Note: the PDK is modified. The flow below ran on ASAP7 with modified .lib files, in which the cells' delays, pin capacitances and power were randomly rescaled. The results are therefore not those of the original ASAP7. The other PDK files (.lef, .gds, wire RC) are unchanged.

**config.mk**
```make
export PLATFORM = asap7
export DESIGN_NAME = aud_play_ctrl
export DESIGN_NICKNAME = d
export VERILOG_FILES = /design/src/rtl/aud_pkg.sv /design/src/rtl/aud_interp.sv /design/src/rtl/aud_play_ctrl.sv
export SDC_FILE = /design/constraint.sdc
export NUM_CORES = 1
export LEC_CHECK = 0
export ABC_CLOCK_PERIOD_IN_PS = 1250
export BUFFER_PORTS_ARGS = -buffer_cell BUFx2_ASAP7_75t_R
export CORE_ASPECT_RATIO = 1.25
export CORE_MARGIN = 2.5
export CORE_UTILIZATION = 30
export CORNER = TC
export DETAILED_ROUTE_END_ITERATION = 12
export GPL_TIMING_DRIVEN = 0
export SLEW_MARGIN = 25
export SYNTH_ARGS = -nofsm -noshare
export SYNTH_HDL_FRONTEND = slang
export SYNTH_SLANG_ARGS = --single-unit
export TC_NLDM_LIB_FILES = /design/modified/asap7sc7p5t_AO_RVT_TT_nldm_211120.lib /design/modified/asap7sc7p5t_INVBUF_RVT_TT_nldm_220122.lib /design/modified/asap7sc7p5t_OA_RVT_TT_nldm_211120.lib /design/modified/asap7sc7p5t_SIMPLE_RVT_TT_nldm_211120.lib /design/modified/asap7sc7p5t_SEQ_RVT_TT_nldm_220123.lib
```
**constraint.sdc**
```tcl
# times in ps, capacitances in fF
create_clock -name i_bclk -period 1250 [get_ports i_bclk]
set_clock_uncertainty 10 [all_clocks]
set_input_delay 125 -clock i_bclk [delete_from_list [all_inputs] [get_ports i_bclk]]
set_output_delay 125 -clock i_bclk [all_outputs]
set_load 3 [all_outputs]
```
**src/rtl/aud_pkg.sv**
```systemverilog
// ---------------------------------------------------------------------------
// aud_pkg
//   Shared definitions for the audio playback sequencer:
//     - default SRAM address / sample widths
//     - playback FSM state encoding (3 bits, also exported on o_state)
//     - RECIP table: round(1024 / N) for speed factors N = 1..8,
//       indexed by N-1
//     - saturate16: clamp a wide signed value into the 16-bit sample range
// ---------------------------------------------------------------------------
package aud_pkg;

   localparam int ADDR_W_DEF = 20;
   localparam int DATA_W_DEF = 16;

   typedef enum logic [2:0] {
      ST_IDLE    = 3'd0,
      ST_WAIT_LR = 3'd1,
      ST_FETCH   = 3'd2,
      ST_CALC    = 3'd3,
      ST_HOLD    = 3'd4,
      ST_PAUSE   = 3'd5
   } state_e;

   // Element [i] holds 1024/(i+1), so the table is addressed with N-1.
   localparam logic [7:0][10:0] RECIP = {
      11'd128, 11'd146, 11'd171, 11'd205,
      11'd256, 11'd341, 11'd512, 11'd1024
   };

   function automatic logic signed [15:0] saturate16(input logic signed [31:0] v);
      if (v > 32'sd32767)
         return 16'sh7FFF;
      else if (v < -32'sd32768)
         return 16'sh8000;
      else
         return v[15:0];
   endfunction

endpackage

```
**src/rtl/aud_interp.sv**
```systemverilog
// ---------------------------------------------------------------------------
// aud_interp
//   Combinational linear interpolator between two consecutive samples.
//   o_sample = sat16( prev + ((cur - prev) * k * RECIP[N-1]) >>> 10 )
//   The shift is arithmetic, so the fractional part rounds toward -inf.
//
// Ports
//   i_prev    in  16  previous sample (signed)
//   i_cur     in  16  current sample (signed)
//   i_k       in  3   phase within the sample, 0..N-1
//   i_n_m1    in  3   speed factor minus one (N-1), 0..7
//   o_sample  out 16  interpolated, saturated sample (signed)
// ---------------------------------------------------------------------------
module aud_interp
   import aud_pkg::*;
(
   input  logic signed [15:0] i_prev,
   input  logic signed [15:0] i_cur,
   input  logic        [2:0]  i_k,
   input  logic        [2:0]  i_n_m1,
   output logic signed [15:0] o_sample
);

   logic signed [16:0] w_diff;
   logic signed [31:0] w_prod;
   logic signed [31:0] w_sum;

   // A 17-bit difference holds any pair of 16-bit samples without wrap.
   assign w_diff = 17'(i_cur) - 17'(i_prev);

   // |diff| * 7 * 1024 < 2^29, so a 32-bit signed product cannot overflow.
   assign w_prod = 32'(w_diff)
                 * 32'($signed({1'b0, i_k}))
                 * 32'($signed({1'b0, RECIP[i_n_m1]}));

   assign w_sum    = 32'(i_prev) + (w_prod >>> 10);
   assign o_sample = saturate16(w_sum);

endmodule

```
**src/rtl/aud_play_ctrl.sv**
```systemverilog
// ---------------------------------------------------------------------------
// aud_play_ctrl
//   Playback sequencer feeding the I2S DAC serializer. Walks SRAM sample
//   addresses through a req/ack read port and applies speed control:
//   fast mode skips N-1 samples per frame, slow mode repeats each sample
//   for N frames (zero-order hold) or interpolates linearly towards it.
//   One sample is presented per LRCK frame; it is set up while LRCK is
//   high and held stable while LRCK is low (the serializer's half).
//
// Ports
//   i_bclk       in  1       audio bit clock
//   i_rst_n      in  1       asynchronous active-low reset
//   i_daclrck    in  1       DAC LR clock, low = left half (transmit half)
//   i_start      in  1       pulse: begin playback from address 0
//   i_pause      in  1       level: hold playback at a frame boundary
//   i_stop       in  1       pulse: abort playback (wins over i_start)
//   i_fast       in  1       1 = fast mode, 0 = normal/slow
//   i_interp     in  1       slow mode: 1 = linear, 0 = zero-order hold
//   i_speed      in  3       speed factor N = i_speed + 1
//   i_end_addr   in  ADDR_W  last valid sample address (inclusive)
//   o_sram_req   out 1       read request, held until i_sram_ack
//   o_sram_addr  out ADDR_W  read address
//   i_sram_ack   in  1       read complete, i_sram_data valid
//   i_sram_data  in  DATA_W  read data
//   o_en         out 1       enable to the DAC serializer
//   o_dac_data   out DATA_W  sample to the serializer
//   o_addr       out ADDR_W  current play address
//   o_done       out 1       one-cycle pulse at end of data or on stop
//   o_state      out 3       FSM state
// ---------------------------------------------------------------------------
module aud_play_ctrl
   import aud_pkg::*;
#(
   parameter int ADDR_W = ADDR_W_DEF,
   parameter int DATA_W = DATA_W_DEF
) (
   input  logic              i_bclk,
   input  logic              i_rst_n,
   input  logic              i_daclrck,
   input  logic              i_start,
   input  logic              i_pause,
   input  logic              i_stop,
   input  logic              i_fast,
   input  logic              i_interp,
   input  logic [2:0]        i_speed,
   input  logic [ADDR_W-1:0] i_end_addr,
   output logic              o_sram_req,
   output logic [ADDR_W-1:0] o_sram_addr,
   input  logic              i_sram_ack,
   input  logic [DATA_W-1:0] i_sram_data,
   output logic              o_en,
   output logic [DATA_W-1:0] o_dac_data,
   output logic [ADDR_W-1:0] o_addr,
   output logic              o_done,
   output logic [2:0]        o_state
);

   state_e                   r_state;
   logic                     r_lrck_q;
   logic [ADDR_W-1:0]        r_addr;
   logic [2:0]               r_k;
   logic [3:0]               r_n_lat;
   logic                     r_fast;
   logic                     r_interp;
   logic signed [DATA_W-1:0] r_prev;
   logic signed [DATA_W-1:0] r_cur;
   logic                     r_first;
   logic                     r_stop_pend;
   logic                     r_late;
   logic                     r_req;
   logic                     r_en;
   logic [DATA_W-1:0]        r_dac_data;
   logic                     r_done;

   logic                     w_rise;
   logic [2:0]               w_n_m1;
   logic [3:0]               w_n_in;
   logic                     w_k_wrap;
   logic [ADDR_W:0]          w_next;
   logic                     w_past_end;
   logic signed [DATA_W-1:0] w_interp;
   logic [DATA_W-1:0]        w_calc;

   assign w_rise = i_daclrck & ~r_lrck_q;
   assign w_n_m1 = 3'(r_n_lat - 4'd1);
   assign w_n_in = {1'b0, i_speed} + 4'd1;

   // In slow/normal mode a new sample is due once the phase reaches N-1.
   assign w_k_wrap = (r_k == w_n_m1);

   // One bit wider than the address so the end check sees a carry-out.
   assign w_next = {1'b0, r_addr}
                 + (r_fast ? {{(ADDR_W-3){1'b0}}, r_n_lat}
                           : {{ADDR_W{1'b0}}, 1'b1});
   assign w_past_end = (w_next > {1'b0, i_end_addr});

   aud_interp u_interp (
      .i_prev   (r_prev),
      .i_cur    (r_cur),
      .i_k      (r_k),
      .i_n_m1   (w_n_m1),
      .o_sample (w_interp)
   );

   assign w_calc = (r_fast || !r_interp) ? r_cur : w_interp;

   // NOTE: clocked state uses non-blocking assignments only, so every
   // register in this block sees the values from before the edge.
   always_ff @(posedge i_bclk or negedge i_rst_n) begin
      if (!i_rst_n) begin
         r_state     <= ST_IDLE;
         r_lrck_q    <= 1'b0;
         r_addr      <= '0;
         r_k         <= '0;
         r_n_lat     <= 4'd1;
         r_fast      <= 1'b0;
         r_interp    <= 1'b0;
         r_prev      <= '0;
         r_cur       <= '0;
         r_first     <= 1'b0;
         r_stop_pend <= 1'b0;
         r_late      <= 1'b0;
         r_req       <= 1'b0;
         r_en        <= 1'b0;
         r_dac_data  <= '0;
         r_done      <= 1'b0;
      end else begin
         r_lrck_q <= i_daclrck;
         r_done   <= 1'b0;

         // Stop aborts anywhere except mid-read; a pending read always
         // completes its handshake before the abort is applied.
         if (i_stop && r_state != ST_FETCH) begin
            r_state     <= ST_IDLE;
            r_en        <= 1'b0;
            r_dac_data  <= '0;
            r_done      <= 1'b1;
            r_stop_pend <= 1'b0;
            r_late      <= 1'b0;
         end else begin
            case (r_state)
               ST_IDLE: begin
                  if (i_start) begin
                     r_addr   <= '0;
                     r_k      <= '0;
                     r_n_lat  <= w_n_in;
                     r_fast   <= i_fast;
                     r_interp <= i_interp;
                     r_first  <= 1'b1;
                     r_late   <= 1'b0;
                     r_req    <= 1'b1;
                     r_state  <= ST_FETCH;
                  end
               end

               ST_WAIT_LR: begin
                  if (w_rise) begin
                     if (i_pause) begin
                        r_en       <= 1'b0;
                        r_dac_data <= '0;
                        r_state    <= ST_PAUSE;
                     end else if (r_late) begin
                        // The read finished after the previous fall; the
                        // old sample played again, present the new one now.
                        r_late  <= 1'b0;
                        r_state <= ST_CALC;
                     end else if (r_fast || w_k_wrap) begin
                        r_k      <= '0;
                        r_n_lat  <= w_n_in;
                        r_fast   <= i_fast;
                        r_interp <= i_interp;
                        if (w_past_end) begin
                           r_en       <= 1'b0;
                           r_dac_data <= '0;
                           r_done     <= 1'b1;
                           r_state    <= ST_IDLE;
                        end else begin
                           r_addr  <= w_next[ADDR_W-1:0];
                           r_req   <= 1'b1;
                           r_state <= ST_FETCH;
                        end
                     end else begin
                        r_k     <= r_k + 3'd1;
                        r_state <= ST_CALC;
                     end
                  end
               end

               ST_FETCH: begin
                  if (i_stop)
                     r_stop_pend <= 1'b1;
                  if (i_sram_ack) begin
                     r_req <= 1'b0;
                     if (i_stop || r_stop_pend) begin
                        r_stop_pend <= 1'b0;
                        r_en        <= 1'b0;
                        r_dac_data  <= '0;
                        r_done      <= 1'b1;
                        r_state     <= ST_IDLE;
                     end else begin
                        r_prev  <= r_first ? '0 : r_cur;
                        r_cur   <= i_sram_data;
                        r_first <= 1'b0;
                        r_state <= ST_CALC;
                     end
                  end
               end

               ST_CALC: begin
                  // Only update the output while the serializer is idle
                  // (LRCK high); otherwise defer to the next frame.
                  if (i_daclrck) begin
                     r_dac_data <= w_calc;
                     r_en       <= 1'b1;
                     r_state    <= ST_HOLD;
                  end else begin
                     r_late  <= 1'b1;
                     r_state <= ST_WAIT_LR;
                  end
               end

               ST_HOLD: begin
                  if (!i_daclrck)
                     r_state <= ST_WAIT_LR;
               end

               ST_PAUSE: begin
                  if (!i_pause)
                     r_state <= ST_WAIT_LR;
               end

               default: r_state <= ST_IDLE;
            endcase
         end
      end
   end

   assign o_sram_req  = r_req;
   assign o_sram_addr = r_addr;
   assign o_en        = r_en;
   assign o_dac_data  = r_dac_data;
   assign o_addr      = r_addr;
   assign o_done      = r_done;
   assign o_state     = r_state;

endmodule

```
**asap7_excerpts/config.mk**
```make
# Some lines of asap7/config.mk
# A value set with ?= is a default, which the design's own settings replace.
export DONT_USE_CELLS          = *x1p*_ASAP7* *xp*_ASAP7*
export DONT_USE_CELLS          += SDF* ICG*
export IO_PLACER_H             ?= M4
export IO_PLACER_V             ?= M5
export MIN_ROUTING_LAYER       ?= M2
export MIN_CLK_ROUTING_LAYER   ?= M4
export MAX_ROUTING_LAYER       ?= M7
```
**asap7_excerpts/tech.lef**
```lef
# Some lines of asap7/lef/asap7_tech_1x_201209.lef
LAYER M2
  TYPE ROUTING ;
  DIRECTION HORIZONTAL ;
  WIDTH 0.018 ;
  PITCH 0.045 0.036 ;
END M2
LAYER M3
  TYPE ROUTING ;
  DIRECTION VERTICAL ;
  PITCH 0.036 ;
  WIDTH 0.018 ;
END M3
LAYER M4
  TYPE ROUTING ;
  DIRECTION HORIZONTAL ;
  PITCH 0.048 ;
  WIDTH 0.024 ;
END M4
LAYER M5
  TYPE ROUTING ;
  DIRECTION VERTICAL ;
  PITCH 0.048 ;
  WIDTH 0.024 ;
END M5
LAYER M6
  TYPE ROUTING ;
  DIRECTION HORIZONTAL ;
  PITCH 0.064 ;
  WIDTH 0.032 ;
END M6
LAYER M7
  TYPE ROUTING ;
  DIRECTION VERTICAL ;
  PITCH 0.064 ;
  WIDTH 0.032 ;
  TYPE ROUTING ;
  DIRECTION VERTICAL ;
END M7
# Some lines of asap7/lef/asap7sc7p5t_28_R_1x_220121a.lef
SITE asap7sc7p5t
  CLASS CORE ;
  SIZE 0.054 BY 0.270 ;
END asap7sc7p5t
```
**asap7_excerpts/setRC.tcl**
```tcl
# Some lines of asap7/setRC.tcl
# kohm/um and fF/um, for estimates until the routed wires are extracted.
set_layer_rc -layer M2 -resistance 4.62311E-02 -capacitance 1.84542E-01
set_layer_rc -layer M3 -resistance 3.63251E-02 -capacitance 1.53955E-01
set_layer_rc -layer M4 -resistance 2.03083E-02 -capacitance 1.89434E-01
set_layer_rc -layer M5 -resistance 1.93005E-02 -capacitance 1.71593E-01
set_layer_rc -layer M6 -resistance 1.18619E-02 -capacitance 1.76146E-01
set_layer_rc -layer M7 -resistance 1.25311E-02 -capacitance 1.47030E-01
set_wire_rc -signal -resistance 3.23151E-02 -capacitance 1.73323E-01
set_wire_rc -clock -resistance 5.13971E-02 -capacitance 1.44549E-01
```
**asap7_excerpts/modified/cells.lib**
```liberty
/* Modified .lib (not the original ASAP7 values) */
/* An excerpt, not the whole library; the values are the modified ones that the flow read. It holds,
   for a selection of cell families, the type with the most instances after synthesis of the first
   run. It also covers part of the worst setup path after synthesis of the first run. Delay tables
   are given for some arcs of that path, cut to the rows and columns near its slews and loads. Of an
   arc's conditions, only those that set its delay on the path are kept. The other tables are
   samples, cut to their first index points. Units and nominal conditions, the same in each file,
   are given once. Other cells, attributes and tables are omitted. */
/* /design/modified/asap7sc7p5t_AO_RVT_TT_nldm_211120.lib (modified) */
library (asap7sc7p5t_AO_RVT_TT_nldm_211120) {
  delay_model : table_lookup;
  capacitive_load_unit (1,ff);
  leakage_power_unit : "1pW";
  time_unit : "1ps";
  voltage_unit : "1V";
  nom_voltage : 0.7;
  lu_table_template (delay_template_7x7_x1) {
    variable_1 : input_net_transition;
    variable_2 : total_output_net_capacitance;
  }
  cell (AO21x1_ASAP7_75t_R) {
    area : 0.08748;
    leakage_power () {
      value : 77.6531;
    }
    pin (Y) {
      direction : output;
      function : "(A1 * A2) + (B)";
    }
    pin (A1) {
      direction : input;
      capacitance : 0.600507;
    }
    pin (A2) {
      direction : input;
      capacitance : 0.615622;
    }
    pin (B) {
      direction : input;
      capacitance : 0.616396;
    }
  }
  cell (AO221x2_ASAP7_75t_R) {
    area : 0.16038;
    pin (Y) {
      direction : output;
      function : "(A1 * A2) + (B1 * B2) + (C)";
      timing () {
        related_pin : "C";
        timing_sense : positive_unate;
        timing_type : combinational;
        when : "(A1 * !A2 * !B1 * !B2)";
        cell_rise (delay_template_7x7_x1) {
          index_1 ("20, 40, 80");
          index_2 ("1.44, 2.88, 5.76");
          values ( \
            "17.6535, 20.0431, 24.2634", \
            "21.9584, 24.3766, 28.608", \
            "28.1219, 30.6692, 34.9713" \
          );
        }
      }
    }
    pin (A1) {
      direction : input;
      capacitance : 0.509058;
    }
    pin (A2) {
      direction : input;
      capacitance : 0.472105;
    }
    pin (B1) {
      direction : input;
      capacitance : 0.558964;
    }
    pin (B2) {
      direction : input;
      capacitance : 0.523493;
    }
    pin (C) {
      direction : input;
      capacitance : 0.519786;
    }
  }
}
/* /design/modified/asap7sc7p5t_INVBUF_RVT_TT_nldm_220122.lib (modified) */
library (asap7sc7p5t_INVBUF_RVT_TT_nldm_211120) {
  lu_table_template (delay_template_7x7_x1) {
    variable_1 : input_net_transition;
    variable_2 : total_output_net_capacitance;
  }
  cell (BUFx12f_ASAP7_75t_R) {
    area : 0.26244;
    pin (Y) {
      direction : output;
      function : "A";
      timing () {
        related_pin : "A";
        timing_sense : positive_unate;
        timing_type : combinational;
        cell_fall (delay_template_7x7_x1) {
          index_1 ("10, 20");
          index_2 ("5.76, 11.52");
          values ( \
            "17.5778, 19.8737", \
            "20.9738, 23.2613" \
          );
        }
      }
    }
    pin (A) {
      direction : input;
      capacitance : 2.03831;
    }
  }
  cell (BUFx2_ASAP7_75t_R) {
    area : 0.0729;
    leakage_power () {
      value : 77.7628;
    }
    pin (Y) {
      direction : output;
      function : "A";
    }
    pin (A) {
      direction : input;
      capacitance : 0.464823;
    }
  }
  cell (INVx1_ASAP7_75t_R) {
    area : 0.04374;
    leakage_power () {
      value : 25.5794;
    }
    pin (Y) {
      direction : output;
      function : "!A";
      timing () {
        related_pin : "A";
        timing_sense : negative_unate;
        timing_type : combinational;
        cell_fall (delay_template_7x7_x1) {
          index_1 ("20, 40, 80");
          index_2 ("2.88, 5.76");
          values ( \
            "15.8255, 23.8194", \
            "21.1416, 30.1421", \
            "28.5491, 40.5425" \
          );
        }
      }
    }
    pin (A) {
      direction : input;
      capacitance : 0.607529;
    }
  }
}
/* /design/modified/asap7sc7p5t_OA_RVT_TT_nldm_211120.lib (modified) */
library (asap7sc7p5t_OA_RVT_TT_nldm_211120) {
  lu_table_template (delay_template_7x7_x1) {
    variable_1 : input_net_transition;
    variable_2 : total_output_net_capacitance;
  }
  cell (OA211x2_ASAP7_75t_R) {
    area : 0.11664;
    pin (Y) {
      direction : output;
      function : "(A1 * B * C) + (A2 * B * C)";
      timing () {
        related_pin : "A2";
        timing_sense : positive_unate;
        timing_type : combinational;
        cell_fall (delay_template_7x7_x1) {
          index_1 ("5, 10, 20");
          index_2 ("1.44, 2.88");
          values ( \
            "18.9347, 21.3169", \
            "19.7322, 22.1074", \
            "21.4761, 23.8486" \
          );
        }
      }
    }
    pin (A1) {
      direction : input;
      capacitance : 0.561306;
    }
    pin (A2) {
      direction : input;
      capacitance : 0.594444;
    }
    pin (B) {
      direction : input;
      capacitance : 0.452884;
    }
    pin (C) {
      direction : input;
      capacitance : 0.465122;
    }
  }
  cell (OA21x2_ASAP7_75t_R) {
    area : 0.10206;
    leakage_power () {
      value : 129.81;
    }
    pin (Y) {
      direction : output;
      function : "(A1 * B) + (A2 * B)";
    }
    pin (A1) {
      direction : input;
      capacitance : 0.637887;
    }
    pin (A2) {
      direction : input;
      capacitance : 0.672625;
    }
    pin (B) {
      direction : input;
      capacitance : 0.658552;
    }
  }
}
/* /design/modified/asap7sc7p5t_SIMPLE_RVT_TT_nldm_211120.lib (modified) */
library (asap7sc7p5t_SIMPLE_RVT_TT_nldm_211120) {
  lu_table_template (delay_template_7x7_x1) {
    variable_1 : input_net_transition;
    variable_2 : total_output_net_capacitance;
  }
  power_lut_template (power_template_7x7_x1) {
    variable_1 : input_transition_time;
    variable_2 : total_output_net_capacitance;
  }
  cell (AND2x2_ASAP7_75t_R) {
    area : 0.08748;
    leakage_power () {
      value : 91.3695;
    }
    pin (Y) {
      direction : output;
      function : "(A * B)";
      timing () {
        related_pin : "A";
        timing_sense : positive_unate;
        timing_type : combinational;
        cell_fall (delay_template_7x7_x1) {
          index_1 ("10, 20, 40");
          index_2 ("1.44, 2.88, 5.76");
          values ( \
            "21.9423, 25.2032, 30.4972", \
            "25.6738, 28.8168, 34.1466", \
            "32.3808, 35.6143, 40.9965" \
          );
        }
      }
    }
    pin (A) {
      direction : input;
      capacitance : 0.570325;
    }
    pin (B) {
      direction : input;
      capacitance : 0.62106;
    }
  }
  cell (FAx1_ASAP7_75t_R) {
    area : 0.20412;
    leakage_power () {
      value : 110.338;
    }
    pin (CON) {
      direction : output;
      function : "(!A * !B) + (!A * !CI) + (!B * !CI)";
      internal_power () {
        related_pin : "CI";
        when : "(!A * B)";
        rise_power (power_template_7x7_x1) {
          index_1 ("5, 10");
          index_2 ("0.72, 1.44, 2.88");
          values ( \
            "0.181167, 0.18187, 0.182537", \
            "0.179885, 0.180505, 0.181324" \
          );
        }
      }
    }
    pin (SN) {
      direction : output;
      function : "(A * B * !CI) + (A * !B * CI) + (!A * B * CI) + (!A * !B * !CI)";
    }
    pin (A) {
      direction : input;
      capacitance : 1.88177;
    }
    pin (B) {
      direction : input;
      capacitance : 2.05661;
    }
    pin (CI) {
      direction : input;
      capacitance : 1.53929;
    }
  }
  cell (MAJx2_ASAP7_75t_R) {
    area : 0.13122;
    pin (Y) {
      direction : output;
      function : "(A * B) + (A * C) + (B * C)";
      timing () {
        related_pin : "C";
        timing_sense : positive_unate;
        timing_type : combinational;
        when : "(A * !B)";
        cell_rise (delay_template_7x7_x1) {
          index_1 ("20, 40");
          index_2 ("1.44, 2.88");
          values ( \
            "19.0917, 21.7286", \
            "22.1152, 24.7921" \
          );
        }
      }
    }
    pin (A) {
      direction : input;
      capacitance : 0.615547;
    }
    pin (B) {
      direction : input;
      capacitance : 1.16154;
    }
    pin (C) {
      direction : input;
      capacitance : 0.98778;
    }
  }
  cell (NAND2x1_ASAP7_75t_R) {
    area : 0.08748;
    leakage_power () {
      value : 61.1278;
    }
    pin (Y) {
      direction : output;
      function : "(!A) + (!B)";
      timing () {
        related_pin : "A";
        timing_sense : negative_unate;
        timing_type : combinational;
        cell_rise (delay_template_7x7_x1) {
          index_1 ("5, 10");
          index_2 ("0.72, 1.44, 2.88");
          values ( \
            "6.22626, 8.00478, 11.4737", \
            "7.2555, 9.0924, 12.5497" \
          );
        }
      }
    }
    pin (A) {
      direction : input;
      capacitance : 0.831754;
    }
    pin (B) {
      direction : input;
      capacitance : 0.831878;
    }
  }
  cell (NOR2x1_ASAP7_75t_R) {
    area : 0.08748;
    leakage_power () {
      value : 64.8296;
    }
    pin (Y) {
      direction : output;
      function : "(!A * !B)";
      timing () {
        related_pin : "A";
        timing_sense : negative_unate;
        timing_type : combinational;
        cell_rise (delay_template_7x7_x1) {
          index_1 ("5, 10");
          index_2 ("0.72, 1.44, 2.88");
          values ( \
            "6.17244, 8.03836, 11.7142", \
            "7.17242, 9.05307, 12.7481" \
          );
        }
      }
    }
    pin (A) {
      direction : input;
      capacitance : 0.971319;
    }
    pin (B) {
      direction : input;
      capacitance : 0.986665;
    }
  }
  cell (OR3x1_ASAP7_75t_R) {
    area : 0.08748;
    leakage_power () {
      value : 44.4539;
    }
    pin (Y) {
      direction : output;
      function : "(A) + (B) + (C)";
    }
    pin (A) {
      direction : input;
      capacitance : 0.561934;
    }
    pin (B) {
      direction : input;
      capacitance : 0.525409;
    }
    pin (C) {
      direction : input;
      capacitance : 0.525681;
    }
  }
  cell (OR5x1_ASAP7_75t_R) {
    area : 0.11664;
    pin (Y) {
      direction : output;
      function : "(A) + (B) + (C) + (D) + (E)";
      timing () {
        related_pin : "C";
        timing_sense : positive_unate;
        timing_type : combinational;
        cell_fall (delay_template_7x7_x1) {
          index_1 ("5, 10, 20, 40");
          index_2 ("0.72, 1.44, 2.88");
          values ( \
            "43.8955, 48.5266, 55.9207", \
            "45.0143, 49.6275, 57.0431", \
            "47.085, 51.7128, 59.1362", \
            "51.0228, 55.6752, 63.0754" \
          );
        }
      }
    }
    pin (A) {
      direction : input;
      capacitance : 0.490828;
    }
    pin (B) {
      direction : input;
      capacitance : 0.446184;
    }
    pin (C) {
      direction : input;
      capacitance : 0.444606;
    }
    pin (D) {
      direction : input;
      capacitance : 0.445204;
    }
    pin (E) {
      direction : input;
      capacitance : 0.480647;
    }
  }
  cell (TIEHIx1_ASAP7_75t_R) {
    area : 0.04374;
    leakage_power () {
      value : 0.640088;
    }
    pin (H) {
      direction : output;
      function : "1";
    }
  }
  cell (XNOR2x1_ASAP7_75t_R) {
    area : 0.17496;
    pin (Y) {
      direction : output;
      function : "(A * B) + (!A * !B)";
      timing () {
        related_pin : "A";
        timing_sense : positive_unate;
        timing_type : combinational;
        when : "B";
        cell_fall (delay_template_7x7_x1) {
          index_1 ("5, 10, 20");
          index_2 ("0.72, 1.44, 2.88");
          values ( \
            "14.3367, 16.1509, 19.4916", \
            "15.7074, 17.5132, 20.9208", \
            "18.3578, 20.2082, 23.6131" \
          );
        }
      }
    }
    pin (A) {
      direction : input;
      capacitance : 1.41319;
    }
    pin (B) {
      direction : input;
      capacitance : 1.41021;
    }
  }
  cell (XNOR2x2_ASAP7_75t_R) {
    area : 0.16038;
    leakage_power () {
      value : 156.114;
    }
    pin (Y) {
      direction : output;
      function : "(A * B) + (!A * !B)";
      internal_power () {
        related_pin : "B";
        when : "!A";
        rise_power (power_template_7x7_x1) {
          index_1 ("5, 10");
          index_2 ("1.44, 2.88");
          values ( \
            "0.528866, 0.537331", \
            "0.524591, 0.532705" \
          );
        }
      }
    }
    pin (A) {
      direction : input;
      capacitance : 0.904569;
    }
    pin (B) {
      direction : input;
      capacitance : 0.874524;
    }
  }
}
/* /design/modified/asap7sc7p5t_SEQ_RVT_TT_nldm_220123.lib (modified) */
library (asap7sc7p5t_SEQ_RVT_TT_nldm_220123) {
  lu_table_template (delay_template_7x7) {
    variable_1 : input_net_transition;
    variable_2 : total_output_net_capacitance;
  }
  power_lut_template (passive_power_template_7x1) {
    variable_1 : input_transition_time;
  }
  cell (DFFASRHQNx1_ASAP7_75t_R) {
    area : 0.37908;
    leakage_power () {
      value : 176.019;
    }
    pin (QN) {
      direction : output;
      function : "IQN";
      timing () {
        related_pin : "CLK";
        timing_sense : non_unate;
        timing_type : rising_edge;
        cell_rise (delay_template_7x7) {
          index_1 ("5, 10");
          index_2 ("2.88, 5.76, 11.52");
          values ( \
            "38.3509, 46.6741, 60.9983", \
            "39.3709, 47.6947, 62.019" \
          );
        }
      }
    }
    pin (CLK) {
      direction : input;
      capacitance : 0.45827;
      internal_power () {
        when : "(!D * !RESETN * !SETN * !QN)";
        rise_power (passive_power_template_7x1) {
          index_1 ("5, 10");
          values ( \
            "0.285705, 0.282596" \
          );
        }
      }
    }
    pin (D) {
      direction : input;
      capacitance : 0.556062;
    }
    pin (RESETN) {
      direction : input;
      capacitance : 0.732392;
    }
    pin (SETN) {
      direction : input;
      capacitance : 1.06866;
    }
    ff (IQN,IQNN) {
      clear : "!SETN";
      clocked_on : "CLK";
      next_state : "!D";
      preset : "!RESETN";
    }
  }
}
```
The following results are with the modified .lib, not the original.
After elaboration in Yosys (flattened, before gate mapping)
Memory sizes are Yosys's and may differ from the RTL's. Cells that the tools add are included.

$add $sub $neg: 6. $mul: 2. Order comparisons: 4. Equal/unequal tests: 27. Multiplexer cells: 101. Bitwise operators: 4. Reduce and logical (&&, ||, !) cells: 21.

Operator list (count): 16-bit 2-to-1 mux (13); 20-bit 2-to-1 mux (6); 16-bit case mux with 3 select lines (1); 1-bit 2-to-1 mux (46); 3-bit 2-to-1 mux (15); 20-bit case mux with 2 select lines (1); 32-bit by 16-bit greater-than comparator with 1-bit output, second input constant (1); 32-bit by 16-bit < comparator with 1-bit output, second input constant (1); 21-bit by 12-bit multiplier with 32-bit output (1); 3-bit != test, second input constant (9); 4-bit 2-to-1 mux (6); 16-bit by 22-bit adder with 23-bit output (1); 20-bit by 4-bit adder with 21-bit output (1); 21-bit by 20-bit greater-than comparator with 1-bit output (1); 17-bit by 4-bit multiplier with 21-bit output (1); 3-bit case mux with 6 select lines (1); 16-bit by 16-bit subtractor with 17-bit output (1); 2-bit != test, second input constant (8); 8-bit AND reduction (2); 5-bit AND reduction (3); 4-bit != test, second input constant (3); 11-bit 2-to-1 mux (1); 1-bit case mux with 3 select lines (3); 9-bit AND reduction (1); 25 further kinds (38).

Register bits after elaboration: 87. Memory bits (read-only): 88. Input bits: 48. Output and inout bits: 62. Word-level logic and storage cells: 182. Memories kept: 1.

Memory list: (no name shown) (depth 8, bits a word 11, read ports 1, clocked after Yosys merged registers in 0, wr ports 0, RTL line aud_interp.sv:34) `* 32'($signed({1'b0, RECIP[i_n_m1]}));`.

Logic depth before layout (Yosys ltp)
Gate-level depths: netlist of the first run.

Depth in word-level cells: 12. Depth in mapped cells: 53. Depth with buffers taken out: 51.

Hierarchy
From an unflattened synthesis of the first run, not the netlist that was laid out.

Cells, all modules: 2297. Area total of the unflattened synthesis: 261.405 µm².

Modules (own cells, without submodules): aud_interp (instances 1, cells each 1525, area an instance 164.812 µm², sequential area each 0.000 µm²); aud_play_ctrl (instances 1, cells each 772, area an instance 96.592 µm², sequential area each 32.980 µm²).

Worst setup path before layout of the first run
Ideal clock, no wire load.

Path kind: register to register. Start point: register r_prev[0]. End point: register r_dac_data[14], in the netlist o_dac_data[14]. Library setup time: 4.9 ps. Arrival time: 1249.0 ps. Required time: 1235.1 ps. Path slack: -14.0 ps. Cell stages (with the launch flop): 51. Path buffers: 4. Clock period less this slack: 1264.0 ps. Path through: DFFASRHQNx1 -> INVx1 -> AND2x2 -> FAx1 -> BUFx2 -> OA211x2 -> OR3x1 -> AND4x1 -> OA211x2 -> AOI21x1 -> MAJx2 -> XOR2x2 -> BUFx6f -> BUFx2 -> XOR2x2 -> AO22x1 -> AO32x1 -> FAx1 -> (+15 left out) -> FAx1 -> INVx1 -> OR2x2 -> AO21x1 -> OA21x2 -> AND4x1 -> AO221x2 -> AO21x1 -> AO221x1 -> AOI211x1 -> OR5x1 -> AO21x1 -> AND2x2 -> XNOR2x1 -> OR3x1 -> OA21x2 -> BUFx12f -> AO222x2.

Word-level cells in the longest chain between the ends: 11. Elaborated cells on any way between the ends: 12. Those cells by class: add/sub (2); mul (2); order compare (2); mux (6).

Ends and longest elaborated chain: start, declared (RTL line aud_play_ctrl.sv:65) `logic signed [DATA_W-1:0] r_prev;`; start signal, assigned (RTL line aud_play_ctrl.sv:201) `r_prev <= r_first ? '0 : r_cur;`; 16-bit by 16-bit subtractor with 17-bit output (RTL line aud_interp.sv:29) `assign w_diff = 17'(i_cur) - 17'(i_prev);`; 17-bit by 4-bit multiplier with 21-bit output (RTL line aud_interp.sv:33) `* 32'($signed({1'b0, i_k}))`; 21-bit by 12-bit multiplier with 32-bit output (RTL line aud_interp.sv:34); 16-bit by 22-bit adder with 23-bit output * (RTL line aud_interp.sv:36) `assign w_sum = 32'(i_prev) + (w_prod >>> 10);`; 32-bit by 16-bit < comparator with 1-bit output (RTL line aud_pkg.sv:33) `else if (v < -32'sd32768)`; 16-bit 2-to-1 mux (RTL line aud_pkg.sv:33); 16-bit 2-to-1 mux * (RTL line aud_pkg.sv:31) `if (v > 32'sd32767)`; 16-bit 2-to-1 mux * (RTL line aud_play_ctrl.sv:105) `assign w_calc = (r_fast || !r_interp) ? r_cur : w_interp;`; 16-bit 2-to-1 mux * (RTL line aud_play_ctrl.sv:212) `if (i_daclrck) begin`; 16-bit case mux with 3 select lines * (RTL line aud_play_ctrl.sv:141) `case (r_state)`; 16-bit 2-to-1 mux * (RTL line aud_play_ctrl.sv:133) `if (i_stop && r_state != ST_FETCH) begin`; end signal, assigned (RTL line aud_play_ctrl.sv:213) `r_dac_data <= w_calc;`; end, declared (RTL line aud_play_ctrl.sv:72) `logic [DATA_W-1:0] r_dac_data;`.

Mark *: on every way between the ends. The rest lies on a longest branch, timed or not. The select of a mux whose other input is x is not followed. A chain may end at the register's enable or synchronous reset.

Worst setup path in the final report of the first run
Start point: register r_prev[3]. End point: register r_dac_data[4], in the netlist o_dac_data[4].

Same word-level chain as after synthesis.

Use of the excerpt's cells after synthesis of the first run
Cells by type: INVx1 (count 236, area of all instances 10.323 µm²); AO21x1 (count 140, area of all instances 12.247 µm²); BUFx2 (count 136, area of all instances 9.914 µm²); XNOR2x2 (count 128, area of all instances 20.529 µm²); AND2x2 (count 112, area of all instances 9.798 µm²); NAND2x1 (count 107, area of all instances 9.360 µm²); NOR2x1 (count 103, area of all instances 9.010 µm²); FAx1 (count 88, area of all instances 17.963 µm²); DFFASRHQNx1 (count 87, area of all instances 32.980 µm²); OR3x1 (count 76, area of all instances 6.648 µm²); OA21x2 (count 59, area of all instances 6.022 µm²); OA211x2 (count 40, area of all instances 4.666 µm²); MAJx2 (count 35, area of all instances 4.593 µm²); OR5x1 (count 7, area of all instances 0.816 µm²); XNOR2x1 (count 6, area of all instances 1.050 µm²); BUFx12f (count 1, area of all instances 0.262 µm²); AO221x2 (count 1, area of all instances 0.160 µm²); TIEHIx1 (count 1, area of all instances 0.044 µm²); types not in the excerpt (31) (count 575, area of all instances 70.975 µm²); total (count 1938, area of all instances 227.361 µm²).

Slew, load and delay along the worst setup path after synthesis of the first run
Ideal clock, no wire load.

Path kind: register to register. Clock arrival at the launching flip-flop: 0.0 ps.

Arc by arc: DFFASRHQNx1 (arc CLK to QN, edges rise to rise, slew at the input 0.0 ps, fanout 5, output load 3.44 fF, arc delay 38.9 ps); INVx1 (arc A to Y, edges rise to fall, slew at the input 25.9 ps, fanout 5, output load 3.04 fF, arc delay 17.9 ps); AND2x2 (arc A to Y, edges fall to fall, slew at the input 21.8 ps, fanout 1, output load 1.54 fF, arc delay 26.5 ps); FAx1 (arc CI to CON, edges fall to rise, slew at the input 10.6 ps, fanout 2, output load 2.37 fF, arc delay 23.7 ps); FAx1 (arc CON to SN, edges rise to fall, slew at the input 44.2 ps, fanout 1, output load 0.46 fF, arc delay 12.1 ps); BUFx2 (arc A to Y, edges fall to fall, slew at the input 17.9 ps, fanout 7, output load 4.89 fF, arc delay 28.8 ps); OA211x2 (arc B to Y, edges fall to fall, slew at the input 20.3 ps, fanout 2, output load 1.96 fF, arc delay 25.0 ps); OR3x1 (arc C to Y, edges fall to fall, slew at the input 10.4 ps, fanout 3, output load 2.38 fF, arc delay 37.4 ps); AND4x1 (arc B to Y, edges fall to fall, slew at the input 23.5 ps, fanout 3, output load 2.38 fF, arc delay 27.1 ps); OA211x2 (arc A2 to Y, edges fall to fall, slew at the input 19.6 ps, fanout 2, output load 1.86 fF, arc delay 22.1 ps); AOI21x1 (arc B to Y, edges fall to rise, slew at the input 10.2 ps, fanout 5, output load 4.17 fF, arc delay 17.3 ps); MAJx2 (arc C to Y, edges rise to rise, slew at the input 29.0 ps, fanout 2, output load 1.38 fF, arc delay 20.3 ps); (+28 left out); AO221x2 (arc C to Y, edges rise to rise, slew at the input 23.6 ps, fanout 3, output load 1.93 fF, arc delay 19.2 ps); AO21x1 (arc A2 to Y, edges rise to rise, slew at the input 11.8 ps, fanout 2, output load 1.35 fF, arc delay 14.8 ps); AO221x1 (arc B2 to Y, edges rise to rise, slew at the input 11.1 ps, fanout 3, output load 2.33 fF, arc delay 21.8 ps); AOI211x1 (arc A1 to Y, edges rise to fall, slew at the input 18.3 ps, fanout 2, output load 0.96 fF, arc delay 12.8 ps); OR5x1 (arc C to Y, edges fall to fall, slew at the input 16.8 ps, fanout 3, output load 2.21 fF, arc delay 55.0 ps); AO21x1 (arc A2 to Y, edges fall to fall, slew at the input 27.4 ps, fanout 3, output load 1.54 fF, arc delay 19.5 ps); AND2x2 (arc A to Y, edges fall to fall, slew at the input 10.5 ps, fanout 1, output load 1.41 fF, arc delay 22.1 ps); XNOR2x1 (arc A to Y, edges fall to fall, slew at the input 10.0 ps, fanout 2, output load 1.15 fF, arc delay 16.8 ps); OR3x1 (arc C to Y, edges fall to fall, slew at the input 11.5 ps, fanout 1, output load 0.67 fF, arc delay 29.7 ps); OA21x2 (arc A2 to Y, edges fall to fall, slew at the input 12.2 ps, fanout 6, output load 4.98 fF, arc delay 20.1 ps); BUFx12f (arc A to Y, edges fall to fall, slew at the input 13.8 ps, fanout 10, output load 5.83 fF, arc delay 18.9 ps); AO222x2 (arc B2 to Y, edges fall to fall, slew at the input 8.4 ps, fanout 1, output load 0.55 fF, arc delay 27.5 ps).

Arrival time: 1249.0 ps. Required time: 1235.1 ps. Path slack: -14.0 ps.

The following results are with the modified .lib, not the original.
==> flow_summary.toml, run 1 <==
[run_status]
status = "completed"

[yosys]
ys_seq_elements = 87
synthArstFlopShare = 1.00
yosysMostFrequentCell = "INVx1"
synthDistinctLibCells = 49
synth_top_area_share = 0.145
synth-seq-area-share = 0.145
netlist_instances = 1938
post_synth.cell_area_avg_um2 = 0.117
synth_top_cell_by_area = "DFFASRHQNx1"
yosys-top-cells-count = "236 x INVx1, 140 x AO21x1, 136 x BUFx2"
synthesis.area_um2 = 227
yosys_warnings = 1
ys.flop_type = "DFFASRHQNx1"
synthTopCellsByArea = "DFFASRHQNx1 15%, XNOR2x2 9.0%, FAx1 7.9%, AO21x1 5.4%, XOR2x2 4.9%"

[worst_hold_path]
hold_class = "register to register"
worstHoldStart = "o_addr[1]"
whs_endpoint = "o_addr[1]"
worstHoldPathCells = 1

[critical_path]
critPathKind = "register to register"
worst-endpoint-arrival_ps = 1272
cpMaxStageDelayCell = "OR5x1"
critPathMaxFanout = 10
critical-path-max-stage-delay_ps = 54
startpoint_type = "register"
endpoint_kind = "register"
rrSetupSlack_ps = 21
timing.rr.start = "r_prev[3]"
r2r-end = "o_dac_data[4]"
cp.required_ps = 1292
r2r_cells = 47
cpMostUsedCell = "FAx1"

[layout]
nets = 2349
area_delta_synth_final_pct = 12.6
design_area_um2 = 256
drive_above_1_share = 0.413
finalNonFillerCells = 2444
antenna-diode-count = 0
fin_util = 0.341

[die]
core-area_um2 = 750
die_w_um = 29.6
design.die.area_um2 = 1060
die_y_um = 35.8
rows = 113
ios = 110
start_util = 0.303

[detailed_routing]
vias = 18457
routed_via_density = 7.55
drt-initial-drc-count = 418
ant_nets = 0
drc_errors = 0
drt_first_pass_iters = 4
wirelength_mm = 6.03
wire_per_inst_um = 2.47

[place]
io_buffers = 105
gp_congestion = 0.582
dp_hpwl_mm = 5.04
place_area_um2 = 246
pre_cts_slack_ps = -119
dp_cells = 2357

[clock_network]
clk_latency_ps = 57
cts_tree = "built"
htree_levels = 3
clk_transition_reported_paths_ps = 20
numClockSinks = 87
postCtsHoldBufs = 0
root_buffer = "BUFx8"
cts.path.max_buffers = 2
cts_buffers = 9

[sta]
fin_setup_tns_ps = 0
period_needed_ps = 1229
relSlewSlack = 0.715
max_freq_mhz = 814
hold_viol_final = 0
tightest_slew_ps = 91.3
whs_ps = 22.8
layout_setup_ws_ps = 20.8
rsz0062_at_grt = "true"
drv_slew = 0
min_period_over_period = 0.983
setup_viol = 0

[power]
power.total_mw = 1.38
peakVddDrop_v = 0.00187
power_density_nw_per_um2 = 5390
p_leak_nw = 155

[global_route]
grt_first_pass_wirelength_mm = 9.10
grt_pass1_vias = 16882
grt_use_total = 0.0670
grt.overflow.total = 0
grt_max_degree = 33

[flow_run]
cap_violations = 0
==> final cells by class <==
class / instances / area [um^2]
fill: 3564 / 494
multi-input combinational: 1462 / 173
sequential: 87 / 33.0
timing repair buffer: 184 / 15.6
buffer: 141 / 11.2
inverter: 241 / 10.8
tap: 226 / 6.59
tie: 87 / 3.81
clock buffer: 11 / 1.76
clock inverter: 5 / 0.700
==> cell usage in the layout, fill, tap and decap left out, types with 7 or more instances in the layout <==
master / count
OAI21x1: 42
OA22x2: 10
AOI22x1: 15
AO32x1: 47
NAND3x1: 8
AOI21x1: 55
XNOR2x2: 128
BUFx8: 9
AOI211x1: 14
OR2x2: 65
AO222x2: 20
AO21x1: 139
NAND2x1: 107
AND4x1: 9
INVx2: 7
OR5x1: 7
DFFASRHQNx1: 87
AO22x1: 29
OR4x1: 23
MAJx2: 35
AND2x2: 111
TIEHIx1: 87
OA211x2: 40
FAx1: 88
AO221x1: 13
BUFx3: 75
NOR2x1: 103
INVx1: 232
OR3x1: 76
BUFx2: 229
AND3x1: 99
XOR2x2: 69
AO31x2: 7
BUFx6f: 15
OA21x2: 59
==> registers in the layout, indices dropped and copies added, names as in the netlist, 3 cells and up <==
name,cells
o_state,3
r_cur,16
r_k,3
r_prev,16
o_dac_data,16
o_addr,20
r_n_lat,4
==> report_power, final <==
group / internal [mW] / switching (mW)
clock: 0.0316 / 0.0329
combinational: 0.521 / 0.665
sequential: 0.109 / 0.0201
total: 0.662 / 0.718
==> logic make-up after synthesis <==
kind of cell	share of synthesized area
AND/OR/NAND/NOR	0.246
AO/OA/AOI/OAI	0.269
buffers and inverters	0.0964
XOR/XNOR	0.144
adder cells (fa/ha/maj)	0.0992
flip-flops	0.145
other	0.000192
==> how the worst max path moves through the flow <==
stage / startpoint / to / slack (ps)
floorplan: r_prev[0] / o_dac_data[14] / 2
global placement: r_prev[0] / o_dac_data[14] / -106
detailed placement: r_prev[0] / o_dac_data[8] / -119
CTS: r_cur[0] / o_dac_data[6] / 0.5
global route: r_cur[0] / o_dac_data[3] / -16
finish: r_prev[3] / o_dac_data[4] / 21
==> metal layers <==
metal / vias up / wire (um) / GRT usage
M6: 0 / 1 / 0
M7: - / 0 / 0
M2: 10518 / 2000 / 0.133
M5: 2 / 134 / 0.0132
M4: 97 / 556 / 0.0202
M3: 967 / 3340 / 0.155
M1: 6873 / - / -
==> worst max-delay path: cells and delay by family, from the launching register on <==
family,cells,cell delay (ps)
AO/OA/AOI/OAI,12,231
XOR/XNOR,6,183
buffers and inverters,10,206
adder cells (fa/ha/maj),8,246
flip-flops,1,38
AND/OR/NAND/NOR,11,292
==> what timing repair did <==
item | in CTS | in global routing
setup endpoints to repair | 16 | 16
setup buffers | 36 | 38
gates resized for setup | 16 | 14
pin swaps | 24 | 46
gates cloned | 0 | 3
Note: power is estimated with default switching activity, not from simulation.
==> run 2: changes to the inputs <==
--- a/config.mk
+++ b/config.mk
@@ -5,6 +5,7 @@
 export SDC_FILE = /design/constraint.sdc
 export NUM_CORES = 1
 export LEC_CHECK = 0
+export ABC_AREA = 1
 export ABC_CLOCK_PERIOD_IN_PS = 1250
 export BUFFER_PORTS_ARGS = -buffer_cell BUFx2_ASAP7_75t_R
 export CORE_ASPECT_RATIO = 1.25
The following results are with the modified .lib, not the original.
==> flow_summary.toml, run 2 <==
[clock_network]
cts.path.max_buffers = 2
cts_tree = "built"
postCtsHoldBufs = 0
htree_levels = 3
cts_setup_buffers = 0
root_buffer = "BUFx8"
cts_resized = 0
cts_buffers = 9
clk_transition_reported_paths_ps = 20
clk_latency_ps = 58
numClockSinks = 87

[yosys]
ys.flop_type = "DFFASRHQNx1"
synth_top_area_share = 0.131
synth_top_cell_by_area = "DFFASRHQNx1"
yosys-top-cells-count = "409 x INVx1, 324 x NAND2x1, 253 x NOR2x1"
post_synth.cell_area_avg_um2 = 0.110
synth-seq-area-share = 0.131
synthDistinctLibCells = 44
yosys_warnings = 1
netlist_instances = 2281
synthTopCellsByArea = "DFFASRHQNx1 13%, NAND2x1 11%, NOR2x1 8.8%, NAND3x1 7.3%, FAx1 7.2%"
synthesis.area_um2 = 251
ys_seq_elements = 87
yosysMostFrequentCell = "INVx1"
synthArstFlopShare = 1.00

[die]
start_util = 0.303
die_w_um = 30.9
die_y_um = 37.3
rows = 119
ios = 110
design.die.area_um2 = 1150
core-area_um2 = 829

[run_status]
status = "completed"

[critical_path]
startpoint = "r_cur[0]"
critPathMaxFanout = 10
worst-endpoint-arrival_ps = 1183
cpMaxStageDelayCell = "FAx1"
cpMostUsedCell = "OAI21x1"
critPathKind = "register to register"
timing.rr.start = "r_cur[0]"
startpoint_type = "register"
critical-path-max-stage-delay_ps = 61
endpoint_kind = "register"
rrSetupSlack_ps = 111
cp.required_ps = 1294

[sta]
max_freq_mhz = 878
min_period_over_period = 0.912
tightest_slew_ps = 85.4
drv_slew = 0
hold_viol_final = 0
relSlewSlack = 0.733
period_needed_ps = 1139
rsz0062_at_grt = "false"
fin_setup_tns_ps = 0
setup_viol = 0
layout_setup_ws_ps = 111

[layout]
largest_reg_flops = 20
area_delta_synth_final_pct = 9.77
drive_above_1_share = 0.227
mostFrequentLayoutCell = "INVx1"
mostFrequentLayoutCells = "409 x INVx1, 324 x NAND2x1, 253 x NOR2x1, 193 x BUFx2, 136 x AO21x1"
antenna-diode-count = 0
n_fill_cell = 4223
nets = 2625

[detailed_routing]
drt-initial-drc-count = 370
ant_nets = 0
drt_first_pass_iters = 4
wirelength_mm = 5.80
wl_m4_um = 490
wl_m3_mm = 3.14
vias = 18458
routed_via_density = 6.61
m2_length_mm = 2.10
wire_per_inst_um = 2.08
drc_errors = 0

[place]
gp_congestion = 0.580
pre_cts_slack_ps = 109
dp_hpwl_mm = 5.07
io_buffers = 109

[global_route]
grt.overflow.total = 0
grt_use_total = 0.0603
grt_pass1_vias = 17358
grt_first_pass_wirelength_mm = 9.08
grt_max_degree = 45

[worst_hold_path]
hold_class = "register to register"
worstHoldStart = "o_addr[3]"

[power]
power.total_mw = 1.36
peakVddDrop_v = 0.00166
power_density_nw_per_um2 = 4940
p_leak_nw = 153

[flow_run]
cap_violations = 0
run 2: kinds of logic after synthesis:
| logic type | share of synthesized area |
|---|---|
| other | 0.000174 |
| adders and majority gates | 0.0732 |
| xor gates and xnor gates | 0.0925 |
| buffers and inverters | 0.107 |
| DFF | 0.131 |
| AOI/OAI and AO/OA | 0.214 |
| and+or+nand+nor | 0.381 |
run 2: final cells by class:
cell class	count	area [um^2]	share of cell area
Clock buffer	9	1.57	0.00572
Tap cell	298	8.69	0.0315
Clock inverter	7	1.88	0.00683
Timing Repair Buffer	111	8.62	0.0313
Inverter	429	19.1	0.0695
Sequential cell	87	33.0	0.120
Multi-Input combinational cell	1669	191	0.694
Tie cell	87	3.81	0.0138
Buffer	95	7.65	0.0278
run 2: final timing paths:
check | cells past startpoint | endpoint
worst min-delay path | 1 | o_addr[3]
min in group asynchronous | 1 | r_lrck_q
worst max register to register | 58 | o_dac_data[12]
worst min register to register | 1 | o_addr[3]
worst max-delay path | 58 | o_dac_data[12]
max in group asynchronous | 3 | r_prev[13]
run 2: metrics by stage:
| step | area (um^2) | hold WS [ps] | util | instances |
|---|---|---|---|---|
| after detailed placement | 272 | 22.8 | 0.328 | 2776 |
| after global placement | 271 | 22.7 | 0.327 | 2774 |
| final | 275 | 22.2 | 0.332 | 2792 |
| after CTS | 275 | 22.4 | 0.332 | 2792 |
| after floorplan | 255 | 21.9 | - | 2367 |
| after global routing | 275 | 23.4 | 0.332 | 2792 |
run 2: report_power, final:
part / internal (mW) / switching (mW) / leakage [nW]
sequential: 0.106 / 0.0195 / 8.16
combinational: 0.418 / 0.746 / 143
clock: 0.0315 / 0.0380 / 1.78
total: 0.556 / 0.804 / 153
run 2: metal layers:
layer  track usage  up-vias  part of all wire
M7               0        -                 0
M6               0        0                 0
M5         0.00625        2             0.013
M4          0.0196       78             0.084
M3           0.137      684              0.54
M2           0.126    10357              0.36
M1               -     7337                 -
run 2: critical path, delay by kind of cell, from the launching register on:
family                     cells  cell delay, ps
AOI/OAI and AO/OA             17             257
DFF                            1              35
and+or+nand+nor               21             292
adders and majority gates      5             216
buffers and inverters         12             211
xor gates and xnor gates       3              91
==> run 3: changes to the inputs <==
--- a/config.mk
+++ b/config.mk
@@ -14,6 +14,7 @@
 export CORNER = TC
 export DETAILED_ROUTE_END_ITERATION = 12
 export GPL_TIMING_DRIVEN = 0
+export REMOVE_ABC_BUFFERS = 1
 export SLEW_MARGIN = 25
 export SYNTH_ARGS = -nofsm -noshare
 export SYNTH_HDL_FRONTEND = slang
The following results are with the modified .lib, not the original.
==> flow_summary.toml, run 3 (synthesis gave the netlist of run 2 again) <==
[detailed_routing]
ant_nets = 0
wire_per_inst_um = 2.05
m2_length_mm = 2.00
wl_m4_um = 480
wl_m3_mm = 3.00
drt_first_pass_iters = 4
vias = 18234
wirelength_mm = 5.53
drt-initial-drc-count = 229
drc_errors = 0
routed_via_density = 6.76

[layout]
area_delta_synth_final_pct = 6.79
n_fill_cell = 4216
mostFrequentLayoutCell = "INVx1"
antenna-diode-count = 0
drive_above_1_share = 0.197
nets = 2533
largest_reg_flops = 20
mostFrequentLayoutCells = "409 x INVx1, 324 x NAND2x1, 253 x NOR2x1, 136 x AO21x1, 125 x OAI21x1"

[clock_network]
cts_tree = "built"
htree_levels = 3
cts.path.max_buffers = 2
root_buffer = "BUFx8"
cts_buffers = 9
numClockSinks = 87
postCtsHoldBufs = 0
cts_setup_buffers = 0
clk_transition_reported_paths_ps = 19
cts_resized = 0
clk_latency_ps = 58

[sta]
period_needed_ps = 1167
whs_ps = 22.8
tightest_slew_ps = 184
hold_viol_final = 0
rsz0062_at_grt = "false"
relSlewSlack = 0.424
max_freq_mhz = 857
setup_viol = 0
drv_slew = 0
min_period_over_period = 0.933
fin_setup_tns_ps = 0

[critical_path]
r2r-end = "o_dac_data[1]"
timing.rr.start = "r_k[1]"
rrSetupSlack_ps = 83
r2r_cells = 51
critPathKind = "register to register"
critical-path-max-stage-delay_ps = 84
cpMaxStageDelayCell = "DFFASRHQNx1"
cp.required_ps = 1293
worst-endpoint-arrival_ps = 1209
critPathMaxFanout = 18
startpoint_type = "register"
endpoint_kind = "register"

[die]
ios = 110
design.die.area_um2 = 1150
rows = 119
die_y_um = 37.3
start_util = 0.303
core-area_um2 = 829
die_w_um = 30.9

[power]
power_density_nw_per_um2 = 4880
p_leak_nw = 147
peakVddDrop_v = 0.00167

[worst_hold_path]
whs_endpoint = "r_prev[10]"
hold_class = "register to register"
worstHoldStart = "r_prev[10]"
worstHoldPathCells = 1

[global_route]
grt_use_total = 0.0574
grt_first_pass_wirelength_mm = 8.74
grt_max_degree = 36
grt.overflow.total = 0
grt_pass1_vias = 17121

[flow_run]
cap_violations = 0

[place]
io_buffers = 109
gp_congestion = 0.556
dp_hpwl_mm = 4.70

[run_status]
status = "completed"
## run 3: changes by cell type in the layout (fill, tap and decap cells not counted), sizes merged
cell,previous run,this run
CKINVDC,5,3
BUF,215,123
INV,431,432
## run 3: critical path, delay by kind of cell, from the launching register on
kind | cells | cell delay (ps)
xor gates and xnor gates | 2 | 76
and+or+nand+nor | 20 | 311
AOI/OAI and AO/OA | 14 | 242
adders and majority gates | 5 | 182
DFF | 1 | 84
buffers and inverters | 10 | 221
## run 3: worst max-delay path by stage
| stage | from | endpoint | slack (ps) |
|---|---|---|---|
| after floorplan | r_cur[0] | o_dac_data[0] | 228 |
| after global placement | r_k[1] | o_dac_data[1] | 92 |
| after detailed placement | r_k[1] | o_dac_data[1] | 89 |
| after CTS | r_k[1] | o_dac_data[6] | 86 |
| after global routing | r_k[1] | o_dac_data[1] | 28 |
| final | r_k[1] | o_dac_data[1] | 83 |
## run 3: area by class of cell
| type | instances | area, um^2 | area share |
|---|---|---|---|
| repair buffers | 114 | 9.40 | 0.0351 |
| tie cells | 87 | 3.81 | 0.0142 |
| flip-flops and latches | 87 | 33.0 | 0.123 |
| well taps | 298 | 8.69 | 0.0324 |
| clock inverters | 6 | 1.27 | 0.00473 |
| multi-input cells | 1669 | 191 | 0.713 |
| clock buffers | 9 | 1.57 | 0.00588 |
| inverters | 429 | 19.1 | 0.0714 |
## run 3: routing by layer
metal | vias up | part of all wire | global-route usage
M1 | 7156 | - | -
M2 | 10304 | 0.36 | 0.120
M3 | 706 | 0.54 | 0.130
M4 | 68 | 0.087 | 0.0194
M5 | 0 | 0.0099 | 0.00546
M6 | 0 | 0 | 0
M7 | - | 0 | 0
## run 3: stage by stage
stage | util | cells | total power, mW | cell area (um^2) | setup WS, ps
finish | 0.323 | 2699 | 1.31 | 268 | 83.4
detailed placement | 0.320 | 2684 | 1.25 | 265 | 89.0
global route | 0.323 | 2699 | 1.37 | 268 | 27.7
global placement | 0.318 | 2679 | 1.24 | 264 | 92.0
CTS | 0.323 | 2699 | 1.32 | 268 | 86.4
floorplan | - | 2272 | 1.11 | 247 | 228
## run 3: power by group
group,internal [mW],switching [mW],leakage (nW)
logic,0.385,0.702,137
clock network,0.0301,0.0348,1.62
registers,0.106,0.0488,8.16
